<file path="src/rtl/pic16f84_pkg.sv">
// Shared types and phase constants for the PIC16F84 quadrature-phase consumer blocks.
package pic16f84_pkg;

  localparam logic [1:0] ST_IDLE   = 2'd0;
  localparam logic [1:0] ST_SYNC   = 2'd1;
  localparam logic [1:0] ST_LOCKED = 2'd2;
  localparam logic [1:0] ST_ERROR  = 2'd3;

  typedef enum logic [1:0] {
    IDLE   = ST_IDLE,
    SYNC   = ST_SYNC,
    LOCKED = ST_LOCKED,
    ERROR  = ST_ERROR
  } seq_state_t;

  localparam logic [3:0] PH_Q1 = 4'b0001;
  localparam logic [3:0] PH_Q2 = 4'b0010;
  localparam logic [3:0] PH_Q3 = 4'b0100;
  localparam logic [3:0] PH_Q4 = 4'b1000;

  // CLKOUT is high during Q3 and Q4 only
  localparam logic [3:0] PH_CLKOUT_HI = PH_Q3 | PH_Q4;

  function automatic logic exp_clk_out(input logic [3:0] p);
    return |(p & PH_CLKOUT_HI);
  endfunction

  function automatic logic [3:0] rotate_phase(input logic [3:0] p);
    return {p[2:0], p[3]};
  endfunction

endpackage

</file>
<file path="src/rtl/pic16f84_qphase_check.sv">
// Classifies the current phase vector against the previously sampled one.
module pic16f84_qphase_check
  import pic16f84_pkg::*;
(
  input  logic clk,
  input  logic rst,
  input  logic q1,
  input  logic q2,
  input  logic q3,
  input  logic q4,
  input  logic clk_out,
  output logic legal,
  output logic start_ok,
  output logic is_q1,
  output logic is_q2,
  output logic is_q3,
  output logic is_q4,
  output logic all_zero
);

  logic [3:0] p;
  logic [3:0] prev_p;
  logic       one_hot;

  assign p = {q4, q3, q2, q1};

  always_ff @(posedge clk or posedge rst) begin
    if (rst) prev_p <= '0;
    else     prev_p <= p;
  end

  // Flags describe the vector being sampled on this edge so the FSM adds only one clk of latency
  always_comb begin
    one_hot  = (p != '0) && ((p & (p - 4'd1)) == '0);
    legal    = one_hot && (p == rotate_phase(prev_p)) && (clk_out == exp_clk_out(p));
    is_q1    = (p == PH_Q1);
    is_q2    = (p == PH_Q2);
    is_q3    = (p == PH_Q3);
    is_q4    = (p == PH_Q4);
    all_zero = (p == '0);
    start_ok = is_q1 && !clk_out;
  end

endmodule

</file>
<file path="src/rtl/pic16f84_cycle_sequencer.sv">
// Locks onto the Q1..Q4 phase stream and produces registered per-instruction-cycle strobes.
module pic16f84_cycle_sequencer
  import pic16f84_pkg::*;
#(
  parameter int LOCK_CYCLES = 2,
  parameter int CNT_W       = 16,
  parameter int ERR_W       = 8
) (
  input  logic             clk,
  input  logic             rst,
  input  logic             q1,
  input  logic             q2,
  input  logic             q3,
  input  logic             q4,
  input  logic             clk_out,
  input  logic             flush,
  output logic             locked,
  output logic             read_stb,
  output logic             exec_stb,
  output logic             write_stb,
  output logic             fetch_stb,
  output logic             flush_cycle,
  output logic             phase_err,
  output logic [CNT_W-1:0] icycle_cnt,
  output logic [ERR_W-1:0] err_cnt
);

  seq_state_t state;
  logic [7:0] clean;
  logic       pend;

  logic legal, start_ok, is_q1, is_q2, is_q3, is_q4, all_zero;

  pic16f84_qphase_check u_check (
    .clk      (clk),
    .rst      (rst),
    .q1       (q1),
    .q2       (q2),
    .q3       (q3),
    .q4       (q4),
    .clk_out  (clk_out),
    .legal    (legal),
    .start_ok (start_ok),
    .is_q1    (is_q1),
    .is_q2    (is_q2),
    .is_q3    (is_q3),
    .is_q4    (is_q4),
    .all_zero (all_zero)
  );

  always_ff @(posedge clk or posedge rst) begin
    if (rst) begin
      state       <= IDLE;
      clean       <= '0;
      pend        <= 1'b0;
      locked      <= 1'b0;
      read_stb    <= 1'b0;
      exec_stb    <= 1'b0;
      write_stb   <= 1'b0;
      fetch_stb   <= 1'b0;
      flush_cycle <= 1'b0;
      phase_err   <= 1'b0;
      icycle_cnt  <= '0;
      err_cnt     <= '0;
    end else begin
      read_stb  <= 1'b0;
      exec_stb  <= 1'b0;
      write_stb <= 1'b0;
      fetch_stb <= 1'b0;
      phase_err <= 1'b0;

      case (state)
        IDLE: begin
          if (start_ok) begin
            state <= SYNC;
            clean <= '0;
          end else if (!all_zero) begin
            state <= ERROR;
          end
        end

        ERROR: begin
          if (all_zero) begin
            state <= IDLE;
          end else if (start_ok) begin
            state <= SYNC;
            clean <= '0;
          end
        end

        SYNC, LOCKED: begin
          // Illegal phase wins over flush and counting on the same edge
          if (!legal) begin
            state       <= all_zero ? IDLE : ERROR;
            locked      <= 1'b0;
            pend        <= 1'b0;
            flush_cycle <= 1'b0;
            if (!all_zero) begin
              phase_err <= 1'b1;
              if (err_cnt != '1) err_cnt <= err_cnt + ERR_W'(1);
            end
          end else if (state == SYNC) begin
            if (is_q4) begin
              clean <= clean + 8'd1;
              if (clean + 8'd1 == 8'(LOCK_CYCLES)) begin
                state  <= LOCKED;
                locked <= 1'b1;
              end
            end
          end else begin
            read_stb  <= is_q2;
            exec_stb  <= is_q3 && !flush_cycle;
            write_stb <= is_q4 && !flush_cycle;
            fetch_stb <= is_q4;
            if (is_q4) icycle_cnt <= icycle_cnt + CNT_W'(1);
            // A flush seen on the Q1 edge itself turns the cycle just starting into the NOP
            if (is_q1) begin
              flush_cycle <= pend || flush;
              pend        <= 1'b0;
            end else begin
              pend <= pend || flush;
            end
          end
        end

        default: state <= IDLE;
      endcase
    end
  end

endmodule
</file>
<file path="config.mk">
export PLATFORM = asap7
export DESIGN_NAME = pic16f84_cycle_sequencer
export DESIGN_NICKNAME = d
export VERILOG_FILES = /design/src/rtl/pic16f84_pkg.sv /design/src/rtl/pic16f84_qphase_check.sv /design/src/rtl/pic16f84_cycle_sequencer.sv
export SDC_FILE = /design/constraint.sdc
export NUM_CORES = 1
export LEC_CHECK = 0
export BUFFER_PORTS_ARGS = -buffer_cell BUFx4_ASAP7_75t_R
export CAP_MARGIN = 20
export CORE_MARGIN = 1.5
export CORE_UTILIZATION = 46
export CORNER = TC
export DETAILED_ROUTE_END_ITERATION = 10
export HOLD_SLACK_MARGIN = 8.0
export PLACE_DENSITY = 0.67
export SYNTH_ARGS = -nofsm -noshare
export SYNTH_HDL_FRONTEND = slang
export SYNTH_SLANG_ARGS = --single-unit
</file>
<file path="constraint.sdc">
# times in ps, capacitances in fF
create_clock -name clk -period 335 [get_ports clk]
set_input_delay 50.25 -clock clk [delete_from_list [all_inputs] [get_ports clk]]
set_output_delay 50.25 -clock clk [all_outputs]
set_load 0.5 [all_outputs]
</file>
==> summary.txt, run 1 <==
Clock network
  • CTS tree: done
  • Root Buffer: BUFx2
  • Worst skew pair latency: 56 ps
  • CTS Buffer Depth: 2
  • H-tree level count: 2
  • CTS sink cnt: 46
  • Reg clk slew, reported paths: 42 ps
  • CTS Buf Count: 5
  • Post-CTS Setup Repair Bufs: 0

Critical path
  • WS Path Type: reg -> reg
  • Worst setup SP type: register
  • Max FO, Critical Path: 16
  • Crit path required time: 376 ps
  • Worst Setup End Kind: register
  • Worst EP arrival: 362 ps

Power
  • Total power: 0.000332 W
  • Leakage: 36.5 nW
  • Pwr/cell area: 7080 mW/mm^2
  • Max IR drop VDD: 0.00239 V

Global route
  • Vias in the first global route: 2503
  • Total global routing track utilization: 0.0571
  • First-pass GRT wire length: 1.14 mm
  • GR Overflow Total: 0
  • Largest net degree at the start of global routing: 47

Timing
  • Unrepaired setup endpoints after global routing: false
  • Endpoints failing setup: 0
  • F_max: 3.12 GHz
  • Final hold violation count: 0
  • Fin. max-slew vios: 0
  • Tightest Pin Transition: 198 ps
  • Worst Clk Skew: 5.14 ps
  • Relative slew slack: 0.383
  • Final setup TNS: 0 ps
  • Tcrit/Tclk final: 0.957
  • Min Tclk post-route: 321 ps

Yosys
  • Synth cell types: 34
  • Synth Register Bits: 46
  • Syn Area/Cell: 0.145 sq um
  • Part of the Yosys area used for sequential elements: 0.455
  • Yosys warning total: 1
  • Mapped Cells: 264
  • Netlist area before placement: 38.3 sq um

Routing
  • Vias: 2713
  • Drt first-iter violations: 76
  • DRC viols: 0
  • Routed vias/inst: 6.44
  • First-pass detailed-route iteration total: 3
  • Routed Antenna Nets: 0
  • Per-cell routed wire length: 1.62 um
  • DRT Wirelength: 683 um

Placement
  • HPWL Detailed: 518 um
  • Final GP Congestion: 0.511
  • Port buffer count: 38
  • Inst Count DP: 410

Floorplanning
  • Core area: 80.8 sq um
  • Starting Density: 0.474
  • Die Footprint: 147 sq um
  • Number of I/O pins: 39
  • Row cnt: 33
  • Die H: 12.1 um
  • Die width: 12.1 um

Flow run
  • Max cap viols: 0

Final layout
  • Synthesis-to-layout area growth: 22.3%
  • Fraction of layout cells with a size suffix above 1: 0.315
  • Final core area utilization: 0.580
  • Fill cells: 450
  • ANT cells: 0
  • Layout Nets: 362
  • Fin cells: 421

Outcome
  • Status: finished, final reports clean

Min path
  • Min-Delay Path Class: in -> reg
[power breakdown]
group,internal (W),switching [W]
logic,0.0000537,0.0000368
clock network,0.0000372,0.0000529
registers,0.000134,0.0000171
[metrics by stage]
step                      area, sq um  hold WS (ps)  setup WS [ps]
after floorplan                  40.3          39.9           40.8
after global routing             46.9          15.8           8.84
after CTS                        46.9          17.1           14.2
after detailed placement         45.8          66.3           17.2
final                            46.9          18.3           14.4
after global placement           45.8          65.5           18.9
[synthesized netlist by cell type]
| cell type | count | area, sq um |
|---|---|---|
| AND2x2 | 10 | 0.875 |
| AND3x1 | 8 | 0.700 |
| AND3x2 | 1 | 0.102 |
| AND4x1 | 17 | 1.74 |
| AND5x1 | 4 | 0.467 |
| AO21x1 | 8 | 0.700 |
| AO221x1 | 2 | 0.292 |
| AO22x1 | 1 | 0.131 |
| AO31x2 | 1 | 0.233 |
| AO32x1 | 2 | 0.233 |
| AOI21x1 | 2 | 0.233 |
| AOI22x1 | 1 | 0.146 |
| BUFx2 | 8 | 0.583 |
| BUFx4f | 1 | 0.117 |
| BUFx6f | 2 | 0.292 |
| DFFASRHQNx1 | 46 | 17.4 |
| INVx1 | 51 | 2.23 |
| NAND2x1 | 8 | 0.700 |
| NOR2x1 | 7 | 0.612 |
| NOR3x1 | 3 | 0.481 |
| OA211x2 | 6 | 0.700 |
| OA21x2 | 8 | 0.816 |
| OA22x2 | 1 | 0.146 |
| OA31x2 | 3 | 0.656 |
| OAI21x1 | 3 | 0.350 |
| OR2x2 | 4 | 0.350 |
| OR3x1 | 10 | 0.875 |
| OR3x2 | 1 | 0.102 |
| OR4x1 | 14 | 1.43 |
| OR5x1 | 7 | 0.816 |
| TIEHIx1 | 1 | 0.0437 |
| XNOR2x1 | 4 | 0.700 |
| XNOR2x2 | 16 | 2.57 |
| XOR2x2 | 3 | 0.481 |
[metal layers]
metal | track usage | vias to the layer above | wire length, um
M1 | - | 1033 | -
M2 | 0.134 | 1516 | 276
M3 | 0.113 | 138 | 332
M4 | 0.0171 | 26 | 57
M5 | 0.0146 | 0 | 17
M6 | 0 | 0 | 0
M7 | 0 | - | 0
[state kept, by name, summed over array words and instances (netlist names)]
register	flops
exec_stb	1
u_check.prev_p	4
read_stb	1
flush_cycle	1
locked	1
pend	1
phase_err	1
write_stb	1
icycle_cnt	16
clean	8
state	2
fetch_stb	1
err_cnt	8
[worst paths after layout]
| kind | from | endpoint | slack [ps] | cells after the start |
|---|---|---|---|---|
| worst max register to register | u_check.prev_p[0] | icycle_cnt[3] | 14 | 5 |
| worst min register to register | icycle_cnt[15] | icycle_cnt[15] | 63 | 2 |
| max in group asynchronous | rst | exec_stb | 254 | 2 |
| worst max-delay path | u_check.prev_p[0] | icycle_cnt[3] | 14 | 5 |
| min in group asynchronous | rst | icycle_cnt[10] | 43 | 2 |
| worst min-delay path | q4 | u_check.prev_p[3] | 18 | 2 |
[logic make-up (layout without fill, tap and decap cells)]
| family | Yosys count | after routing | synth area share |
|---|---|---|---|
| buffers and inverters | 62 | 108 | 0.0841 |
| AO/OA/AOI/OAI | 38 | 38 | 0.121 |
| XOR/XNOR | 23 | 23 | 0.0978 |
| flip-flops | 46 | 46 | 0.455 |
| AND/OR/NAND/NOR | 94 | 94 | 0.241 |
| other | 1 | 46 | 0.00114 |
[critical path, stage by stage, from the launching register on]
cell,delay (ps)
DFFASRHQNx1,75
XNOR2x2,41
OR4x1,41
OR3x2,62
OR5x1,54
XNOR2x2,30
[cells in the final DEF (no fill, tap or decap), drive strengths merged, types with 9 or more instances in the layout]
cell type	instances
OR4	14
TIEHI	46
AND3	9
INV	52
DFFASRHQN	46
OR3	11
AND2	10
BUF	56
AND4	17
XNOR2	20
[cell type report]
cell class	instances	area (sq um)	share of cell area
multi-input cells	155	17.6	0.376
flip-flops and latches	46	17.4	0.372
repair buffers	49	4.80	0.102
inverters	51	2.25	0.0479
tie cells	46	2.01	0.0429
well taps	66	1.92	0.0411
clock buffers	7	0.714	0.0152
clock inverters	1	0.102	0.00218
[timing repair]
item | CTS | global route
hold buffers | 3 | 0
hold endpoints to repair | 3 | 0
gates resized for setup | 0 | 0
endpoints found under the setup margin | 0 | 0
Power figures use the tool's default switching activity.
==> run 2: changes to the inputs <==
--- a/config.mk
+++ b/config.mk
@@ -7,12 +7,14 @@
 export LEC_CHECK = 0
 export BUFFER_PORTS_ARGS = -buffer_cell BUFx4_ASAP7_75t_R
 export CAP_MARGIN = 20
+export CELL_PAD_IN_SITES_DETAIL_PLACEMENT = 1
+export CELL_PAD_IN_SITES_GLOBAL_PLACEMENT = 1
 export CORE_MARGIN = 1.5
 export CORE_UTILIZATION = 46
 export CORNER = TC
 export DETAILED_ROUTE_END_ITERATION = 10
 export HOLD_SLACK_MARGIN = 8.0
-export PLACE_DENSITY = 0.67
+export PLACE_DENSITY_LB_ADDON = 0.1
 export SYNTH_ARGS = -nofsm -noshare
 export SYNTH_HDL_FRONTEND = slang
 export SYNTH_SLANG_ARGS = --single-unit
==> summary.txt, run 2 (same netlist as run 1, synthesis figures left out) <==
Floorplanning
  • Core area: 80.8 sq um
  • Row cnt: 33
  • Starting Density: 0.474
  • Die Footprint: 147 sq um
  • Die H: 12.1 um
  • Die width: 12.1 um
  • Number of I/O pins: 39

Routing
  • Drt first-iter violations: 106
  • DRC viols: 0
  • Per-cell routed wire length: 1.81 um
  • Routed Antenna Nets: 0
  • WL M4: 50 um
  • WL M3: 395 um
  • Routed M2 length: 298 um
  • Routed vias/inst: 6.50
  • First-pass detailed-route iteration total: 3
  • DRT Wirelength: 765 um
  • Vias: 2750

Timing
  • Tightest Pin Transition: 198 ps
  • F_max: 3.12 GHz
  • Final WS setup: 14.9 ps
  • Final hold violation count: 0
  • Worst Clk Skew: 5.68 ps
  • Worst hold slack: 17.2 ps
  • Final setup TNS: 0 ps
  • Unrepaired setup endpoints after global routing: false
  • Min Tclk post-route: 320 ps
  • Endpoints failing setup: 0
  • Fin. max-slew vios: 0
  • Relative slew slack: 0.380
  • Tcrit/Tclk final: 0.956

Global route
  • Total global routing track utilization: 0.0645
  • Vias in the first global route: 2577
  • First-pass GRT wire length: 1.26 mm
  • Largest net degree at the start of global routing: 47
  • GR Overflow Total: 0

Placement
  • Final GP Congestion: 0.532
  • Dpl ws: 13.7 ps
  • Port buffer count: 38
  • HPWL Detailed: 589 um

Min path
  • Min-Delay Path Class: in -> reg
  • Hold Path Stages: 2
  • Hold path start: q2

Clock network
  • Reg clk slew, reported paths: 39 ps
  • Root Buffer: BUFx2
  • Post-CTS Setup Repair Bufs: 0
  • CTS tree: done
  • CTS Buf Count: 5
  • Worst skew pair latency: 56 ps
  • # hold bufs at CTS: 4
  • CTS sink cnt: 46
  • CTS Buffer Depth: 2
  • H-tree level count: 2
  • CTS-repair resized insts: 0

Final layout
  • Max reg flops: 16
  • Commonest non-fill, non-tap cell in the layout: INVx1
  • ANT cells: 0
  • Synthesis-to-layout area growth: 22.8%
  • Fill cells: 604
  • Fraction of layout cells with a size suffix above 1: 0.319
  • Final core area utilization: 0.582
  • Top flop regs: icycle_cnt x16, clean x8, err_cnt x8
  • Most flops, register: icycle_cnt
  • Layout Nets: 365
  • Most frequent cells in the layout: 50 x INVx1, 46 x DFFASRHQNx1, 46 x TIEHIx1, 38 x BUFx4, 17 x AND4x1

Power
  • Total power: 0.000335 W
  • Max IR drop VDD: 0.00247 V
  • Pwr/cell area: 7110 mW/mm^2
  • Leakage: 36.9 nW

Critical path
  • Crit path required time: 376 ps
  • WS Path Type: reg -> reg
  • Worst setup SP type: register
  • CP startpoint: u_check.prev_p[0]
  • Worst Setup End Kind: register
  • R2r startpoint: u_check.prev_p[0]
  • Max FO, Critical Path: 16
  • Worst EP arrival: 361 ps
  • Path depth of the worst reg2reg path: 5

Outcome
  • Status: finished, final reports clean

Flow run
  • Max cap viols: 0
-- run 2: metal layers --
layer	vias up	share of wire	track usage
M2	1560	0.39	0.148
M7	-	0	0
M5	0	0.026	0.0154
M1	1039	-	-
M3	124	0.52	0.136
M4	27	0.065	0.0126
M6	0	0	0
-- run 2: layout make-up --
| class | count | area (sq um) | area share |
|---|---|---|---|
| clock buffer | 7 | 0.773 | 0.0164 |
| inverter | 51 | 2.25 | 0.0477 |
| multi-input combinational | 155 | 17.6 | 0.375 |
| sequential | 46 | 17.4 | 0.371 |
| tap | 66 | 1.92 | 0.0409 |
| tie | 46 | 2.01 | 0.0428 |
| timing repair buffer | 52 | 5.04 | 0.107 |
-- run 2: path summary, 6_finish.rpt --
| path | to | slack, ps |
|---|---|---|
| worst min register to register | icycle_cnt[15] | 66 |
| worst max register to register | icycle_cnt[3] | 15 |
| max in group asynchronous | u_check.prev_p[0] | 251 |
| min in group asynchronous | write_stb | 42 |
| worst min-delay path | u_check.prev_p[1] | 17 |
| worst max-delay path | icycle_cnt[3] | 15 |
-- run 2: per-stage QoR --
stage,cells,instance area (sq um)
CTS,423,47.1
global route,423,47.1
detailed placement,412,46.0
global placement,412,46.0
floorplan,309,40.3
finish,423,47.1
-- run 2: report_power, final --
part	switching, W	internal (W)
Clock	0.0000508	0.0000403
Combinational	0.0000375	0.0000541
Sequential	0.0000176	0.000134
Total	0.000106	0.000229
-- run 2: worst max-delay path, cell delays in order (launching register included) --
cell and delay [ps]:
DFFASRHQNx1 74, XNOR2x2 40, OR4x1 41, OR3x2 62, OR5x1 56, XNOR2x2 31
==> run 3: changes to the inputs <==
--- a/config.mk
+++ b/config.mk
@@ -9,12 +9,14 @@
 export CAP_MARGIN = 20
 export CELL_PAD_IN_SITES_DETAIL_PLACEMENT = 1
 export CELL_PAD_IN_SITES_GLOBAL_PLACEMENT = 1
+export CORE_ASPECT_RATIO = 1.1
 export CORE_MARGIN = 1.5
 export CORE_UTILIZATION = 46
 export CORNER = TC
 export DETAILED_ROUTE_END_ITERATION = 10
 export HOLD_SLACK_MARGIN = 8.0
 export PLACE_DENSITY_LB_ADDON = 0.1
+export SLEW_MARGIN = 20
 export SYNTH_ARGS = -nofsm -noshare
 export SYNTH_HDL_FRONTEND = slang
 export SYNTH_SLANG_ARGS = --single-unit
==> summary.txt, run 3 (same netlist as run 1, synthesis figures left out) <==
Timing
  • Unrepaired setup endpoints after global routing: false
  • Fin. max-slew vios: 0
  • Worst Clk Skew: 6.63 ps
  • Relative slew slack: 0.375
  • Tcrit/Tclk final: 0.953
  • Final hold violation count: 0
  • Worst hold slack: 17.6 ps
  • F_max: 3.13 GHz
  • Tightest Pin Transition: 200 ps
  • Endpoints failing setup: 0
  • Min Tclk post-route: 319 ps
  • Final setup TNS: 0 ps

Final layout
  • Commonest non-fill, non-tap cell in the layout: INVx1
  • Most flops, register: icycle_cnt
  • Multi-input gate area: 17.6 sq um
  • Fin cells: 426
  • ANT cells: 0
  • Max reg flops: 16
  • Layout Nets: 363
  • Synthesis-to-layout area growth: 22.5%
  • Sequential Area: 17.4 sq um
  • Fill cells: 615
  • Fraction of layout cells with a size suffix above 1: 0.317
  • Most frequent cells in the layout: 50 x INVx1, 46 x DFFASRHQNx1, 46 x TIEHIx1, 38 x BUFx4, 17 x AND4x1
  • Top flop regs: icycle_cnt x16, clean x8, err_cnt x8

Routing
  • Vias: 2712
  • Routed vias/inst: 6.37
  • Drt first-iter violations: 87
  • DRT Wirelength: 788 um
  • First-pass detailed-route iteration total: 2
  • Per-cell routed wire length: 1.85 um
  • DRC viols: 0
  • Routed Antenna Nets: 0

Clock network
  • CTS tree: done
  • CTS-repair resized insts: 0
  • Reg clk slew, reported paths: 40 ps
  • CTS Buf Count: 5
  • Worst skew pair latency: 57 ps
  • Root Buffer: BUFx2
  • H-tree level count: 2
  • CTS Buffer Depth: 2
  • Post-CTS Setup Repair Bufs: 0
  • CTS sink cnt: 46

Critical path
  • Crit path buf inv count: 0
  • Top cell by count, worst path: XNOR2x2
  • Setup slack, reg-to-reg: 16 ps
  • Top delay family on crit path: simple AND/OR/NAND/NOR gates
  • WS Path Type: reg -> reg
  • CP max stage cell: DFFASRHQNx1
  • Worst setup SP type: register
  • Worst Setup End Kind: register
  • CP cell instances: XNOR2x2 -> OR4x1 -> OR3x2 -> OR5x1 -> XNOR2x2
  • Max FO, Critical Path: 15
  • Worst path max stage delay: 76 ps
  • Worst EP arrival: 362 ps
  • Crit path required time: 378 ps

Power
  • Switching share of total power: 0.337
  • Leakage: 36.4 nW
  • Clock share of power: 0.250
  • Combinational power share: 0.283
  • Total power: 0.000326 W
  • Sequential Power Share: 0.467
  • Psw: 0.000110 W
  • Internal power: 0.000216 W
  • Max IR drop VDD: 0.00325 V
  • Pwr/cell area: 6940 mW/mm^2

Placement
  • Final GP Congestion: 0.512
  • Port buffer count: 38
  • Inst Count DP: 416
  • HPWL Detailed: 602 um

Floorplanning
  • Die width: 11.7 um
  • Die H: 12.6 um
  • Row cnt: 35
  • Core area: 81.6 sq um
  • Starting Density: 0.469
  • Die Footprint: 147 sq um
  • Number of I/O pins: 39

Flow run
  • Max cap viols: 0

Global route
  • GR Overflow Total: 0
  • Vias in the first global route: 2645
  • Total global routing track utilization: 0.0659
  • Largest net degree at the start of global routing: 47
  • First-pass GRT wire length: 1.28 mm

Outcome
  • Status: finished, final reports clean

Min path
  • Min-Delay Path Class: in -> reg
-- run 3: cell types whose count changed in the layout (fill, tap and decap cells not counted), sizes merged --
cell / change
BUF: -3
INV: +2
-- run 3: power groups by stage --
stage                      Clock, W  Combinational [W]  Sequential [W]
after floorplan                   0          0.0000595        0.000154
after global placement            0          0.0000915        0.000157
after detailed placement          0          0.0000926        0.000157
after CTS                 0.0000831          0.0000932        0.000152
after global routing      0.0000879          0.0000978        0.000154
final                     0.0000814          0.0000921        0.000152
-- run 3: per-layer routing --
metal / vias up / wire length (um) / track usage
M1: 1035 / - / -
M2: 1534 / 301 / 0.138
M3: 114 / 432 / 0.146
M4: 29 / 35 / 0.0163
M5: 0 / 19 / 0.0166
M6: 0 / 0 / 0
M7: - / 0 / 0
-- run 3: through the flow --
stage,setup slack (ps),area [sq um],utilization
after floorplan,40.8,40.3,-
after global placement,15.8,46.1,0.565
after detailed placement,13.6,46.1,0.565
after CTS,17.6,46.9,0.575
after global routing,9.79,46.9,0.575
final,15.8,46.9,0.575
-- run 3: final timing paths --
path / start / endpoint / cells after the start
worst min-delay path: q3 / u_check.prev_p[2] / 2
max in group asynchronous: rst / clean[3] / 2
worst max-delay path: u_check.prev_p[0] / icycle_cnt[3] / 5
worst max register to register: u_check.prev_p[0] / icycle_cnt[3] / 5
min in group asynchronous: rst / phase_err / 2
worst min register to register: icycle_cnt[15] / icycle_cnt[15] / 2
-- run 3: layout make-up --
cell class,instances,area share
Clock buffer,6,0.0115
Clock inverter,2,0.00311
Inverter,51,0.0478
Multi-Input combinational cell,155,0.375
Sequential cell,46,0.371
Tap cell,70,0.0435
Tie cell,46,0.0429
Timing Repair Buffer,50,0.104
-- run 3: repair_timing --
action                                  in CTS  in global routing
hold endpoints to repair                     2                  0
hold buffers                                 2                  0
endpoints found under the setup margin       0                  0
-- run 3: worst register-to-register path: stages, from the launching register on --
cell and delay, ps:
DFFASRHQNx1 76, XNOR2x2 42, OR4x1 41, OR3x2 60, OR5x1 57, XNOR2x2 31
